$ cat src/rtl/pipe_pkg.sv
// Shared ID/EX pipeline definitions: bit positions inside the packed ID_EX bus,
// RegDst encodings, fixed destination register indices and the destination
// decode used by both the ID/EX register and the EX stage.
package pipe_pkg;

    localparam int ID_EX_W     = 185;

    localparam int ALUFUN_HI   = 184;
    localparam int ALUFUN_LO   = 179;
    localparam int ALUSRC1_BIT = 178;
    localparam int ALUSRC2_BIT = 177;
    localparam int REGDST_HI   = 176;
    localparam int REGDST_LO   = 175;
    localparam int LUOUT_HI    = 174;
    localparam int LUOUT_LO    = 143;
    localparam int SHAMT_HI    = 142;
    localparam int SHAMT_LO    = 111;
    localparam int IMM_HI      = 110;
    localparam int IMM_LO      = 79;
    localparam int RD_HI       = 78;
    localparam int RD_LO       = 74;
    localparam int RS_HI       = 73;
    localparam int RS_LO       = 69;
    localparam int RT_HI       = 68;
    localparam int RT_LO       = 64;
    localparam int RSDATA_HI   = 63;
    localparam int RSDATA_LO   = 32;
    localparam int RTDATA_HI   = 31;
    localparam int RTDATA_LO   = 0;

    typedef enum logic [1:0] {
        REGDST_RT = 2'b00,
        REGDST_RD = 2'b01,
        REGDST_RA = 2'b10,
        REGDST_XP = 2'b11
    } regdst_e;

    // Link register for jal-style writes, exception-PC register for the 11 case
    localparam logic [4:0] REG_RA = 5'd31;
    localparam logic [4:0] REG_XP = 5'd26;

    function automatic logic [4:0] dest_reg(input logic [1:0] regdst,
                                            input logic [4:0] rd,
                                            input logic [4:0] rt);
        logic [4:0] d;
        case (regdst_e'(regdst))
            REGDST_RT: d = rt;
            REGDST_RD: d = rd;
            REGDST_RA: d = REG_RA;
            default:   d = REG_XP;
        endcase
        return d;
    endfunction

endpackage

$ cat src/rtl/load_use_detect.sv
// Load-use hazard detect: EX holds a valid load whose destination is a
// non-zero register read by the valid instruction sitting in ID.
module load_use_detect (
    input  logic       i_ex_valid,
    input  logic       i_ex_memread,
    input  logic [4:0] i_ex_dest,
    input  logic       i_id_valid,
    input  logic [4:0] i_id_rs,
    input  logic [4:0] i_id_rt,
    input  logic       i_id_uses_rt,
    output logic       o_hazard
);

    logic w_rs_hit;
    logic w_rt_hit;

    // Source match against the pending load destination
    always_comb begin
        w_rs_hit = (i_ex_dest == i_id_rs);
        w_rt_hit = i_id_uses_rt && (i_ex_dest == i_id_rt);
        o_hazard = i_ex_valid && i_ex_memread && (i_ex_dest != 5'd0) &&
                   i_id_valid && (w_rs_hit || w_rt_hit);
    end

endmodule

$ cat src/rtl/id_ex_reg.sv
// ID/EX pipeline register with load-use bubble insertion, flush and
// downstream stall hold. Optional performance counters are built when
// ID_EX_PERF_EN is defined (StallCnt/BubbleCnt ports appear only then).
module id_ex_reg
    import pipe_pkg::*;
#(
    parameter int CNT_W = 16
) (
    input  logic                clk,
    input  logic                rst_n,
    input  logic [5:0]          ID_ALUFun,
    input  logic                ID_ALUSrc1,
    input  logic                ID_ALUSrc2,
    input  logic [1:0]          ID_RegDst,
    input  logic [31:0]         ID_Imm32,
    input  logic [31:0]         ID_Shamt32,
    input  logic [31:0]         ID_LuOut,
    input  logic [4:0]          ID_Rd,
    input  logic [4:0]          ID_Rs,
    input  logic [4:0]          ID_Rt,
    input  logic [31:0]         ID_RsData,
    input  logic [31:0]         ID_RtData,
    input  logic [31:0]         ID_PC4,
    input  logic                ID_MemRead,
    input  logic                ID_MemWrite,
    input  logic                ID_RegWrite,
    input  logic                ID_UsesRt,
    input  logic [1:0]          ID_MemToReg,
    input  logic                ID_Valid,
    input  logic                Flush,
    input  logic                StallIn,
    output logic [ID_EX_W-1:0]  ID_EX,
    output logic [31:0]         EX_PC4,
    output logic [1:0]          EX_MemToReg,
    output logic                EX_MemRead,
    output logic                EX_MemWrite,
    output logic                EX_RegWrite,
    output logic                EX_Valid,
    output logic                HazardStall
`ifdef ID_EX_PERF_EN
    ,
    output logic [CNT_W-1:0]    StallCnt,
    output logic [CNT_W-1:0]    BubbleCnt
`endif
);

    logic [ID_EX_W-1:0] r_id_ex;
    logic [31:0]        r_pc4;
    logic [1:0]         r_memtoreg;
    logic               r_memread;
    logic               r_memwrite;
    logic               r_regwrite;
    logic               r_valid;

    logic [ID_EX_W-1:0] w_load_bus;
    logic [4:0]         w_ex_dest;
    logic               w_hazard;
    logic               w_bubble;

    // Pack the decoded ID fields into the EX bus layout
    always_comb begin
        w_load_bus = '0;
        w_load_bus[ALUFUN_HI:ALUFUN_LO] = ID_ALUFun;
        w_load_bus[ALUSRC1_BIT]         = ID_ALUSrc1;
        w_load_bus[ALUSRC2_BIT]         = ID_ALUSrc2;
        w_load_bus[REGDST_HI:REGDST_LO] = ID_RegDst;
        w_load_bus[LUOUT_HI:LUOUT_LO]   = ID_LuOut;
        w_load_bus[SHAMT_HI:SHAMT_LO]   = ID_Shamt32;
        w_load_bus[IMM_HI:IMM_LO]       = ID_Imm32;
        w_load_bus[RD_HI:RD_LO]         = ID_Rd;
        w_load_bus[RS_HI:RS_LO]         = ID_Rs;
        w_load_bus[RT_HI:RT_LO]         = ID_Rt;
        w_load_bus[RSDATA_HI:RSDATA_LO] = ID_RsData;
        w_load_bus[RTDATA_HI:RTDATA_LO] = ID_RtData;
    end

    assign w_ex_dest = dest_reg(r_id_ex[REGDST_HI:REGDST_LO],
                                r_id_ex[RD_HI:RD_LO],
                                r_id_ex[RT_HI:RT_LO]);

    load_use_detect u_load_use_detect (
        .i_ex_valid   (r_valid),
        .i_ex_memread (r_memread),
        .i_ex_dest    (w_ex_dest),
        .i_id_valid   (ID_Valid),
        .i_id_rs      (ID_Rs),
        .i_id_rt      (ID_Rt),
        .i_id_uses_rt (ID_UsesRt),
        .o_hazard     (w_hazard)
    );

    // A flush always bubbles; a load-use bubble is suppressed while held
    assign w_bubble = Flush || (!StallIn && w_hazard);

    // Pipeline register: reset > flush > hold > load-use bubble > load
    always_ff @(posedge clk) begin
        if (!rst_n || w_bubble) begin
            r_id_ex    <= '0;
            r_pc4      <= '0;
            r_memtoreg <= '0;
            r_memread  <= 1'b0;
            r_memwrite <= 1'b0;
            r_regwrite <= 1'b0;
            r_valid    <= 1'b0;
        end else if (!StallIn) begin
            r_id_ex    <= w_load_bus;
            r_pc4      <= ID_PC4;
            r_memtoreg <= ID_MemToReg;
            r_memread  <= ID_MemRead  && ID_Valid;
            r_memwrite <= ID_MemWrite && ID_Valid;
            r_regwrite <= ID_RegWrite && ID_Valid;
            r_valid    <= ID_Valid;
        end
    end

    assign ID_EX       = r_id_ex;
    assign EX_PC4      = r_pc4;
    assign EX_MemToReg = r_memtoreg;
    assign EX_MemRead  = r_memread;
    assign EX_MemWrite = r_memwrite;
    assign EX_RegWrite = r_regwrite;
    assign EX_Valid    = r_valid;
    assign HazardStall = w_hazard;

`ifdef ID_EX_PERF_EN
    localparam logic [CNT_W-1:0] CNT_ONE = {{(CNT_W-1){1'b0}}, 1'b1};

    logic [CNT_W-1:0] r_stall_cnt;
    logic [CNT_W-1:0] r_bubble_cnt;
    logic             w_stall_evt;

    // A hazard coinciding with a flush is accounted as a flush only
    assign w_stall_evt = w_hazard && !StallIn && !Flush;

    // Saturating event counters
    always_ff @(posedge clk) begin
        if (!rst_n) begin
            r_stall_cnt  <= '0;
            r_bubble_cnt <= '0;
        end else begin
            if (w_stall_evt && (r_stall_cnt != '1))
                r_stall_cnt <= r_stall_cnt + CNT_ONE;
            if (w_bubble && (r_bubble_cnt != '1))
                r_bubble_cnt <= r_bubble_cnt + CNT_ONE;
        end
    end

    assign StallCnt  = r_stall_cnt;
    assign BubbleCnt = r_bubble_cnt;
`else
    logic [CNT_W-1:0] w_unused_cnt;
    assign w_unused_cnt = '0;
`endif

endmodule

$ cat config.mk
export PLATFORM = ihp-sg13g2
export DESIGN_NAME = id_ex_reg
export DESIGN_NICKNAME = d
export VERILOG_FILES = /design/src/rtl/pipe_pkg.sv /design/src/rtl/load_use_detect.sv /design/src/rtl/id_ex_reg.sv
export SDC_FILE = /design/constraint.sdc
export NUM_CORES = 1
export LEC_CHECK = 0
export BUFFER_PORTS_ARGS = -buffer_cell sg13g2_buf_1
export CORE_MARGIN = 35
export CORE_UTILIZATION = 55
export DETAILED_ROUTE_END_ITERATION = 12
export PLACE_DENSITY = 0.89
export SYNTH_ARGS = -nofsm -noshare
export SYNTH_HDL_FRONTEND = slang
export SYNTH_SLANG_ARGS = --single-unit
$ cat constraint.sdc
create_clock -name clk -period 3.1 [get_ports clk]
set_input_delay 0.155 -clock clk [delete_from_list [all_inputs] [get_ports clk]]
set_output_delay 0.155 -clock clk [all_outputs]
set_load 0.02 [all_outputs]
# == Yosys cells after proc, flatten, opt, wreduce, memory -nomap -nowiden ==
# Index checks and enable logic that the tools add are counted.
# classes
n_addsub,0
multipliers,0
div,0
magnitude_cmp,0
n_eq_ne,4
n_shift,0
muxes,1
bitwise_logic,0
reduce_logical,16
# ops
cell,n
$pmux 5 s3,1
$eq 5x5->1,2
$logic_and 1x1->1,9
$reduce_bool 5->1,1
$logic_or 1x1->1,3
$eq 2x1->1 const B,1
$eq 2x2->1 const B,1
$logic_not 1->1,2
$logic_not 2->1,1
# totals
regBits,223
latchBits,0
mem_bits_rw,0
rom_bits,0
in_bits,228
output_inout_bits,224
wordCells,28
mem_count,0

# == Longest topological paths before layout ==
# Gate-level depths: netlist (run 1).
# depth
depth_word,9
depth_mapped,10
depth_no_buf,5

# == Hierarchy ==
# A second synthesis (run 1) with hierarchy kept.
# unflattened
cells_unflattened,785
hier_area_um2,19751.6
# by_module_without_submodules
module,instances,cells_per_inst,area_each_um2,seq_area_each_um2
id_ex_reg,1,767,19517.5,10924.5
load_use_detect,1,18,234.1,0.0

# == Least setup slack after synthesis (run 1) ==
# Ideal clock, no wire load.
# synth_timing
kind,register to register
from,"reg r_id_ex[175], in the netlist ID_EX[175]"
to,"reg r_pc4[24], in the netlist EX_PC4[24]"
setup_time_ns,0.131
t_arrival_ns,1.245
required_time_ns,2.969
setup_slack_ns,1.723
stages_incl_launch_ff,10
n_path_buf,4
period_less_slack_ns,1.377
cell_sequence,dfrbpq_1 -> buf_8 -> mux2_1 -> or3_1 -> a22oi_1 -> and4_1 -> buf_8 -> buf_16 -> buf_8 -> a221oi_1
# synth_between
elab_chain_cells,9
word_cells_on_any_way,15
classes_between,4 x eq/ne; 1 x mux; 10 x reduce/logical
# synth_rtl
item,line_no,source
"start, declared",id_ex_reg.sv:47,logic [ID_EX_W-1:0] r_id_ex;
"start signal, assigned",id_ex_reg.sv:106,r_id_ex <= w_load_bus;
"$eq 2x2->1, or another cell as far along",pipe_pkg.sv:46,case (regdst_e'(regdst))
$pmux 5 s3 (*),pipe_pkg.sv:46,
$eq 5x5->1 or $reduce_bool 5->1 (tied branches),"load_use_detect.sv:20, load_use_detect.sv:21",
"$logic_and 1x1->1, on equally long branches","load_use_detect.sv:20, load_use_detect.sv:21",
$logic_or 1x1->1 or $logic_and 1x1->1 (tied branches),"load_use_detect.sv:22, load_use_detect.sv:21",
$logic_and 1x1->1 (*),load_use_detect.sv:22,i_id_valid && (w_rs_hit || w_rt_hit);
$logic_and 1x1->1 (*),id_ex_reg.sv:93,assign w_bubble = Flush || (!StallIn && w_hazard);
$logic_or 1x1->1 (*),id_ex_reg.sv:93,
$logic_or 1x1->1 (*),id_ex_reg.sv:97,if (!rst_n || w_bubble) begin
"end signal, assigned",id_ex_reg.sv:99,r_pc4 <= '0;
"end signal, assigned",id_ex_reg.sv:107,r_pc4 <= ID_PC4;
"end, declared",id_ex_reg.sv:48,logic [31:0] r_pc4;
# Every way passes the cells marked *; elsewhere a longest branch is shown, timed or not.
# A chain may end at the register's enable or synchronous reset.

# == Final worst setup path (run 1) ==
# layout_timing
from,"reg r_id_ex[176], in the netlist ID_EX[176]"
to,"reg r_id_ex[155], in the netlist ID_EX[155]"
# layout_between
elab_chain_cells,9
word_cells_on_any_way,15
classes_between,4 x eq/ne; 1 x mux; 10 x reduce/logical
# layout_rtl
item,line_no
"$eq 2x2->1, or another cell as far along",pipe_pkg.sv:46
$pmux 5 s3 (*),pipe_pkg.sv:46
$eq 5x5->1 or $reduce_bool 5->1 (tied branches),"load_use_detect.sv:20, load_use_detect.sv:21"
"$logic_and 1x1->1, on equally long branches","load_use_detect.sv:20, load_use_detect.sv:21"
$logic_or 1x1->1 or $logic_and 1x1->1 (tied branches),"load_use_detect.sv:22, load_use_detect.sv:21"
$logic_and 1x1->1 (*),load_use_detect.sv:22
$logic_and 1x1->1 (*),id_ex_reg.sv:93
$logic_or 1x1->1 (*),id_ex_reg.sv:93
$logic_or 1x1->1 (*),id_ex_reg.sv:97
# Marks and branches as above.

==> results of run 1 <==
==> cells by family after synthesis <==
kind of cell,Yosys count,synth area share [%]
buffers and inverters,156,12.8
and+or+nand+nor,258,8.51
AOI/OAI and AO/OA,239,14.5
other,1,0.0310
muxes,222,17.2
xor gates and xnor gates,5,0.310
DFF,223,46.6
==> routing by layer <==
layer	global-route usage, %	vias to the layer above
Metal3	18.4	517
Metal1	-	5703
Metal2	25.5	5517
Metal4	0.554	4
Metal5	0	-
==> per-stage QoR <==
| stage | hold WS, ns | area, um^2 | setup WS, ns |
|---|---|---|---|
| 6_report | 0.116 | 28400 | 0.765 |
| 5_1_grt | 0.0970 | 28400 | 0.488 |
| 4_1_cts | 0.0970 | 28400 | 0.687 |
| 3_5_place_dp | 0.373 | 27000 | 0.701 |
| 3_3_place_gp | 0.376 | 27000 | 0.771 |
| 2_1_floorplan | 0.340 | 25000 | 1.72 |
==> cell type report <==
type,count,area (um^2),share of cell area (%)
Inverter,2,10.9,0.0383
Sequential cell,223,10900,38.5
Timing Repair Buffer,682,4960,17.5
Multi-Input combinational cell,724,9490,33.4
Clock buffer,33,1390,4.89
Tie cell,223,1620,5.70
Clock inverter,1,5.44,0.0192
==> state kept, by name, summed over array words and instances, names as in the netlist <==
name         flops
EX_MemWrite      1
ID_EX          185
EX_Valid         1
EX_RegWrite      1
EX_PC4          32
EX_MemRead       1
EX_MemToReg      2
==> synth_stat cells, drive strengths merged, types with 3 or more instances <==
cell and number:
nor2 5, nor3 6, a22oi 4, dfrbpq 223
o21ai 6, or3 3, buf 154, mux2 222
nor2b 3, a21oi 5, nand2 223, a221oi 223
xor2 3, nand2b 7, nor4 3
==> power by group through the flow <==
stage	sequential [mW]	clock (mW)	combinational, mW
after global placement	4.07	0	0.572
after CTS	4.04	2.24	0.598
final	4.04	2.23	0.612
after global routing	4.05	2.33	0.659
after floorplan	4.11	0	0.389
after detailed placement	4.07	0	0.590
==> path summary, 6_finish.rpt <==
check,start,slack [ns],endpoint
min reg2reg,EX_PC4[22],0.39,EX_PC4[22]
max,ID_EX[176],0.77,ID_EX[155]
min,ID_LuOut[29],0.12,ID_EX[172]
max reg2reg,ID_EX[176],0.77,ID_EX[155]
==> worst register-to-register path, stage by stage, from the launching register on <==
cell	delay [ns]
dfrbpq_1	0.18
buf_1	0.15
nand2b_1	0.15
a21oi_2	0.13
mux2_1	0.22
nor4_2	0.46
buf_2	0.21
buf_1	0.17
buf_1	0.20
buf_1	0.21
a221oi_1	0.12
==> results.json, run 1 <==
{
  "outcome": "complete, no violations",
  "dr.pass1.iters": 5,
  "wl_metal3_mm": 31.8,
  "numCtsBuffers": 33,
  "finalHoldViolCount": 0,
  "slowest_delay_ns": 0.46,
  "port_buffers": 451,
  "hpwl_mm": 56.3,
  "netlist_top_cells_area": "dfrbpq_1, mux2_1, a221oi_1, nand2_1, buf_16",
  "fin_util_pct": 68.8,
  "drc": 0,
  "setup-violations-final": 0,
  "finalPower_mw": 6.88,
  "power_frac_seq_pct": 58.8,
  "grt_max_degree": 9,
  "vias": 11700,
  "worst_ep_arrival_time_ns": 2.50,
  "timing_worst_setup_path_type": "reg2reg",
  "tns_ns": 0,
  "synthFlopType": "dfrbpq_1",
  "yosys_warnings": 1,
  "rsz0062_at_grt": "false",
  "ant_nets": 0,
  "ys_seq_elements": 223,
  "crit_chain": "buf_1 -> nand2b_1 -> a21oi_2 -> mux2_1 -> nor4_2 -> buf_2 -> buf_1 -> buf_1 -> buf_1 -> a221oi_1",
  "final_cells": 1888,
  "critPathCaptureType": "register",
  "drv_fanout": 0,
  "root_buffer": "buf_8",
  "layout_commonest_cell": "buf_1",
  "r2r.worst_path.cells": 10,
  "fmax_ghz": 0.428,
  "clockBufferDepth": 3,
  "core_mm2": 0.0413,
  "dp.cells": 1854,
  "syn_avg_cell_area_um2": 21.2,
  "path_depth": 10,
  "numClockSinks": 223,
  "min_period_ns": 2.33,
  "mostFrequentLayoutCells": "buf_1, dfrbpq_1, tiehi, nand2_1, a221oi_1",
  "synth_top_area_cell": "dfrbpq_1",
  "cts.repair.resized": 0,
  "slowest_stage": "nor4_2",
  "worst-endpoint-required_ns": 3.26,
  "layout.nets": 2117,
  "synth_top_area_share_pct": 46.6,
  "nWellTaps": 0,
  "start_util_pct": 56.8,
  "grt_pass1_vias": 11700,
  "max_slew_margin_pct": 79.2,
  "netlist_instances": 1104,
  "postCtsHoldBufs": 0,
  "dieArea_mm2": 0.0764,
  "via_per_inst": 6.22,
  "synth_cell_type_count": 32,
  "cp_max_fo": 8,
  "pwr_density_cell_mw_per_mm2": 242,
  "die_h_um": 276,
  "gr-total-overflow": 0,
  "fp-row-count": 53,
  "finalClockSkew_ns": 0.0136,
  "clk_pin_slew_ns": 0.03,
  "top_layer": "Metal5",
  "slew_viol_final": 0,
  "critPathTopFamily": "buffers and inverters",
  "p_comb_share_pct": 8.9,
  "cap_violations": 0,
  "place_congestion": 0.629,
  "synthToLayoutAreaGrowth_pct": 21.2,
  "critPathMostFrequentCell": "buf_1",
  "diodes": 0,
  "routed_wl_mm": 67.3,
  "synth_area_mm2": 0.0234,
  "clkPwrFrac_pct": 32.4,
  "cts_tree": "built",
  "start_kind": "register",
  "layout-drive-gt1-share_pct": 2.38,
  "hold_path.class": "in2reg",
  "grt_pass1_wl_mm": 94.7,
  "metal2Wirelength_mm": 32.2,
  "antenna_found_initial": 0,
  "ctsHtreeMaxLevel": 2,
  "synth-seq-area-share_pct": 46.6,
  "worst_pin_slew_ns": 0.520,
  "io_pins": 452,
  "period_share_pct": 75.3,
  "p_int_mw": 5.69,
  "drtIter0Drc": 1104,
  "postCtsSetupBuffers": 0,
  "worstHoldPathCells": 4,
  "p_sw_mw": 1.19,
  "die_width_um": 276,
  "irDropWorstVdd_v": 0.00339,
  "p_sw_share_pct": 17.3,
  "wl_metal4_mm": 3.21,
  "fillers": 1816,
  "wl_per_cell_um": 35.6,
  "power_leakage_nw": 989,
  "clkLatencyLatePin_ns": 0.30,
  "grt_use_total_pct": 10.9,
  "path_buf_inv": 5
}
Power figures use the tool's default switching activity.
==> inputs of run 2 (changes only) <==
- CORE_UTILIZATION: 55 -> 48
- PLACE_DENSITY: 0.89 -> 0.83
- clock period: 3.1 -> 2.05 ns (I/O delays scaled with it)
==> run 2 against run 1 <==
  * Via count shrank 2.8%
  * Die area grew 11%
  * Largest cell class unchanged
  * Critical path type unchanged
  * Design area grew 1.3%
  * Setup slack lost 0.62 ns
  * Maximum frequency grew 23%
  * Hold slack lost 0.049 ns
==> results.json, run 2 (same netlist as run 1, synthesis figures left out) <==
{
  "cts_tree": "built",
  "nWellTaps": 0,
  "fmax_ghz": 0.526,
  "drv_fanout": 0,
  "mostFrequentLayoutCells": "buf_1, dfrbpq_1, tiehi, nand2_1, a221oi_1",
  "wl_metal4_mm": 2.17,
  "r2r-end": "ID_EX[70]",
  "cap_violations": 0,
  "worst_ep_arrival_time_ns": 2.06,
  "layout.nets": 2139,
  "power_leakage_nw": 1370,
  "postCtsSetupBuffers": 0,
  "slew_viol_final": 0,
  "fillers": 2338,
  "numCtsBuffers": 33,
  "reg2reg_setup_slack_ns": 0.15,
  "min_period_ns": 1.90,
  "setup-violations-final": 0,
  "clk_pin_slew_ns": 0.03,
  "largest_reg_flops": 185,
  "drtIter0Drc": 794,
  "worstHoldPathCells": 4,
  "root_buffer": "buf_8",
  "place_congestion": 0.620,
  "dr.pass1.iters": 5,
  "irDropWorstVdd_v": 0.0342,
  "finalClockSkew_ns": 0.00986,
  "die_h_um": 291,
  "grt_pass1_vias": 11800,
  "critPathCaptureType": "register",
  "wl_metal3_mm": 31.9,
  "place_area_mm2": 0.0274,
  "hpwl_mm": 55.4,
  "wl_per_cell_um": 34.4,
  "final_cells": 1910,
  "ctsHtreeMaxLevel": 2,
  "period_share_pct": 92.8,
  "antenna_found_initial": 0,
  "fin_area_mm2": 0.0288,
  "start_util_pct": 49.2,
  "clkLatencyLatePin_ns": 0.30,
  "rsz0062_at_grt": "false",
  "diodes": 0,
  "drc": 0,
  "outcome": "complete, no violations",
  "vias": 11400,
  "fp-row-count": 57,
  "ant_nets": 0,
  "hold_path.class": "in2reg",
  "dp.cells": 1876,
  "layout_commonest_cell": "buf_1",
  "synthToLayoutAreaGrowth_pct": 22.8,
  "worst_pin_slew_ns": 0.495,
  "core_mm2": 0.0476,
  "start_kind": "register",
  "metal2Wirelength_mm": 31.6,
  "worst-endpoint-required_ns": 2.21,
  "port_buffers": 451,
  "via_per_inst": 5.98,
  "pwr_density_cell_mw_per_mm2": 362,
  "timing_worst_setup_path_type": "reg2reg",
  "tns_ns": 0,
  "routed_wl_mm": 65.7,
  "finalPower_mw": 10.4,
  "layout-drive-gt1-share_pct": 3.82,
  "grt_max_degree": 9,
  "whs_ns": 0.0666,
  "dieArea_mm2": 0.0846,
  "clockBufferDepth": 3,
  "r2r.worst_path.cells": 9,
  "die_width_um": 291,
  "hold_path_end": "ID_EX[40]",
  "cp_max_fo": 8,
  "grt_use_total_pct": 9.69,
  "hold_start": "ID_RsData[8]",
  "finalHoldViolCount": 0,
  "grt_pass1_wl_mm": 93.2,
  "gr-total-overflow": 0,
  "max_slew_margin_pct": 80.2,
  "io_pins": 452,
  "numClockSinks": 223,
  "r2r-start": "ID_EX[175]"
}
==> run 2: cell types whose count changed in the layout (fill, tap and decap cells not counted) <==
cell,delta
buf_8,+9
buf_2,+15
buf_1,-6
buf_4,+4
==> run 2: repair_timing <==
action                     CTS  global route
resized for setup            0             1
hold buffers                 0             0
setup endpoints to repair    0             7
==> run 2: through the flow <==
step	util (%)	setup WS [ns]
after detailed placement	57.5	0.179
after global routing	60.5	0.0152
after global placement	57.5	0.256
final	60.5	0.148
after CTS	60.5	0.170
after floorplan	-	0.673
==> run 2: worst max path at each step <==
| stage | slack (ns) | to | depth (start not counted) | startpoint |
|---|---|---|---|---|
| 3_3_place_gp | 0.26 | EX_PC4[25] | 9 | ID_EX[176] |
| 3_5_place_dp | 0.18 | ID_EX[70] | 9 | ID_EX[175] |
| 2_1_floorplan | 0.67 | EX_PC4[24] | 9 | ID_EX[175] |
| 6_report | 0.15 | ID_EX[70] | 9 | ID_EX[175] |
| 4_1_cts | 0.17 | ID_EX[70] | 9 | ID_EX[175] |
| 5_1_grt | 0.02 | ID_EX[70] | 9 | ID_EX[175] |
==> run 2: metal layers <==
metal,vias to the layer above,GRT usage (%),share of wire [%]
Metal5,-,0,0
Metal4,0,0.508,3.3
Metal3,308,16.7,49
Metal2,5349,22.1,48
Metal1,5760,-,-
==> run 2: worst max-delay path, stage by stage (launching register included) <==
cell      delay, ns
dfrbpq_1       0.27
buf_1          0.20
mux2_1         0.22
o21ai_1        0.09
nand4_1        0.16
nor3_2         0.19
buf_8          0.13
buf_1          0.16
buf_1          0.21
a221oi_1       0.13
==> run 2: area by class of cell <==
class,count,area [um^2],share of cell area [%]
sequential,223,10900,38.0
multi-input combinational,724,9490,33.0
timing repair buffer,704,5330,18.5
tie,223,1620,5.63
clock buffer,33,1390,4.83
inverter,2,10.9,0.0378
clock inverter,1,5.44,0.0189
==> run 2: report_power, final <==
group	internal, mW	switching, mW
clock	2.15	1.20
combinational	0.408	0.527
sequential	6.06	0.0581
total	8.62	1.78
==> inputs of run 3 (changes only) <==
- CORE_UTILIZATION: 48 -> 46
- SYNTH_HIERARCHICAL: not set -> 1
==> run 3 against run 2 <==
  * Setup slack improved by 0.043 ns
  * Combinational power decreased by 16%
  * Hold slack got worse by 0.050 ns
  * Cell count decreased by 19%
  * Largest power group unchanged
  * Critical endpoint is now ID_EX[20]
  * Non-clock buffer count decreased by 126
  * Register-to-register slack improved by 0.04 ns
==> results.json, run 3 <==
{
  "outcome": "complete, no violations",
  "cp-startpoint": "ID_EX[176]",
  "synth_area_mm2": 0.0198,
  "irDropWorstVdd_v": 0.0106,
  "grt_max_degree": 9,
  "dp_slack_ns": 0.206,
  "worst-endpoint-required_ns": 2.22,
  "mostFrequentLayoutCells": "buf_1, dfrbpq_1, tiehi, mux2_1, and3_1",
  "largest_reg_flops": 185,
  "cp_max_fo": 8,
  "cts.repair.resized": 0,
  "die_h_um": 277,
  "port_buffers": 451,
  "setup-violations-final": 0,
  "critPathCaptureType": "register",
  "syn_avg_cell_area_um2": 25.2,
  "max_slew_margin_pct": 89.9,
  "via_per_inst": 5.25,
  "clockBufferDepth": 3,
  "grt_pass1_wl_mm": 74.4,
  "crit_path_end": "ID_EX[20]",
  "wl_per_cell_um": 34.6,
  "ys_seq_elements": 223,
  "drv_fanout": 0,
  "antenna_found_initial": 0,
  "layout-drive-gt1-share_pct": 2.99,
  "hpwl_mm": 46.0,
  "layout.nets": 1770,
  "synth_cell_type_count": 24,
  "grt_use_total_pct": 8.78,
  "hold_path.class": "in2reg",
  "min_period_ns": 1.86,
  "yosys_warnings": 4,
  "power_leakage_nw": 1210,
  "r2r-start": "ID_EX[176]",
  "numClockSinks": 223,
  "ctsHtreeMaxLevel": 2,
  "cts_tree": "built",
  "gr-total-overflow": 0,
  "worstHoldPathCells": 3,
  "fp-row-count": 54,
  "synthToLayoutAreaGrowth_pct": 29.0,
  "pwr_density_cell_mw_per_mm2": 402,
  "drtIter0Drc": 438,
  "netlist_instances": 785,
  "die_width_um": 277,
  "postCtsSetupBuffers": 0,
  "synth_top_area_share_pct": 55.3,
  "fmax_ghz": 0.538,
  "postCtsHoldBufs": 3,
  "nWellTaps": 0,
  "dieArea_mm2": 0.0768,
  "place_area_mm2": 0.0240,
  "numCtsBuffers": 33,
  "clkLatencyLatePin_ns": 0.30,
  "period_share_pct": 90.7,
  "r2r.worst_path.cells": 12,
  "slew_viol_final": 0,
  "cap_violations": 0,
  "finalClockSkew_ns": 0.0113,
  "synth_common_cells": "dfrbpq_1, mux2_1, and3_1",
  "wl_metal3_mm": 27.0,
  "core_mm2": 0.0422,
  "timing_worst_setup_path_type": "reg2reg",
  "reg2reg_setup_slack_ns": 0.19,
  "synth-seq-area-share_pct": 55.3,
  "worst_ep_arrival_time_ns": 2.03,
  "fin_area_mm2": 0.0255,
  "finalHoldViolCount": 0,
  "clk_pin_slew_ns": 0.03,
  "dr.pass1.iters": 4,
  "timing.final.ws_setup_ns": 0.191,
  "worst_pin_slew_ns": 0.253,
  "start_kind": "register",
  "ant_nets": 0,
  "diodes": 0,
  "grt_pass1_vias": 8899,
  "wl_metal4_um": 686,
  "synth_top_area_cell": "dfrbpq_1",
  "r2r-end": "ID_EX[20]",
  "io_pins": 452,
  "routed_wl_mm": 53.4,
  "start_util_pct": 46.8,
  "root_buffer": "buf_8",
  "netlist_top_cells_area": "dfrbpq_1, mux2_1, and3_1, buf_8, buf_4",
  "vias": 8083,
  "layout_commonest_cell": "buf_1",
  "fillers": 2094,
  "synthFlopType": "dfrbpq_1",
  "tns_ns": 0,
  "drc": 0,
  "metal2Wirelength_mm": 25.7,
  "place_congestion": 0.646,
  "rsz0062_at_grt": "false"
}
## run 3: changes by cell type after synthesis, moves of 4 or more
cell and change:
nand2_1 -220, a22oi_1 -4, buf_16 -23, and3_1 +220, buf_4 -4, nor2_1 -5, buf_1 -45, a221oi_1 -220
xor2_1 +4, buf_2 -4, o21ai_1 -6
## run 3: cells by family after synthesis
family	after synthesis	synth area share, %
simple gates	243	15.3
flops	223	55.3
mux	223	20.5
other cells	1	0.0367
compound gates	6	0.358
buf+inv	79	7.76
xor+xnor	10	0.735
## run 3: routing by layer
layer	up-vias	track usage, %	share of wire, %
Metal5	-	0	0
Metal4	0	0.0995	1.3
Metal1	4304	-	-
Metal3	97	16.1	51
Metal2	3682	19.2	48
## run 3: layout make-up
class | count | area, um^2 | share of cell area, %
Clock buffer | 33 | 1390 | 5.45
Clock inverter | 1 | 5.44 | 0.0214
Inverter | 1 | 5.44 | 0.0214
Multi-Input combinational cell | 482 | 7290 | 28.6
Sequential cell | 223 | 10900 | 42.9
Tie cell | 223 | 1620 | 6.35
Timing Repair Buffer | 578 | 4260 | 16.7
## run 3: worst min path at each step
stage / startpoint / endpoint / slack [ns]
finish: ID_MemRead / EX_MemRead / 0.02
detailed placement: ID_MemWrite / EX_MemWrite / 0.30
CTS: ID_MemRead / EX_MemRead / 0.00008
global route: ID_MemRead / EX_MemRead / 0.01
floorplan: rst_n / EX_MemRead / 0.22
global placement: ID_RegWrite / EX_RegWrite / 0.30
## run 3: report_power, final
group | switching, mW | internal (mW)
Sequential | 0.0499 | 6.06
Clock | 1.19 | 2.15
Combinational | 0.402 | 0.382
Total | 1.64 | 8.59
## run 3: metrics by stage
stage	hold slack [ns]	power (mW)	utilization, %	instances
2_1_floorplan	0.217	6.69	-	1007
3_3_place_gp	0.302	6.91	56.9	1504
3_5_place_dp	0.304	6.93	56.9	1504
4_1_cts	0.0000756	10.3	60.4	1541
5_1_grt	0.0143	10.5	60.4	1541
6_report	0.0166	10.2	60.4	1541
## run 3: worst max-delay path, cell delays in order, from the launching register on
cell	delay (ns)
dfrbpq_1	0.20
buf_1	0.14
nor3_1	0.13
a21oi_1	0.11
nor4_1	0.22
nand2b_1	0.10
nand4_1	0.07
a21oi_1	0.05
nand2b_1	0.07
buf_4	0.12
buf_1	0.16
buf_1	0.19
and3_1	0.16
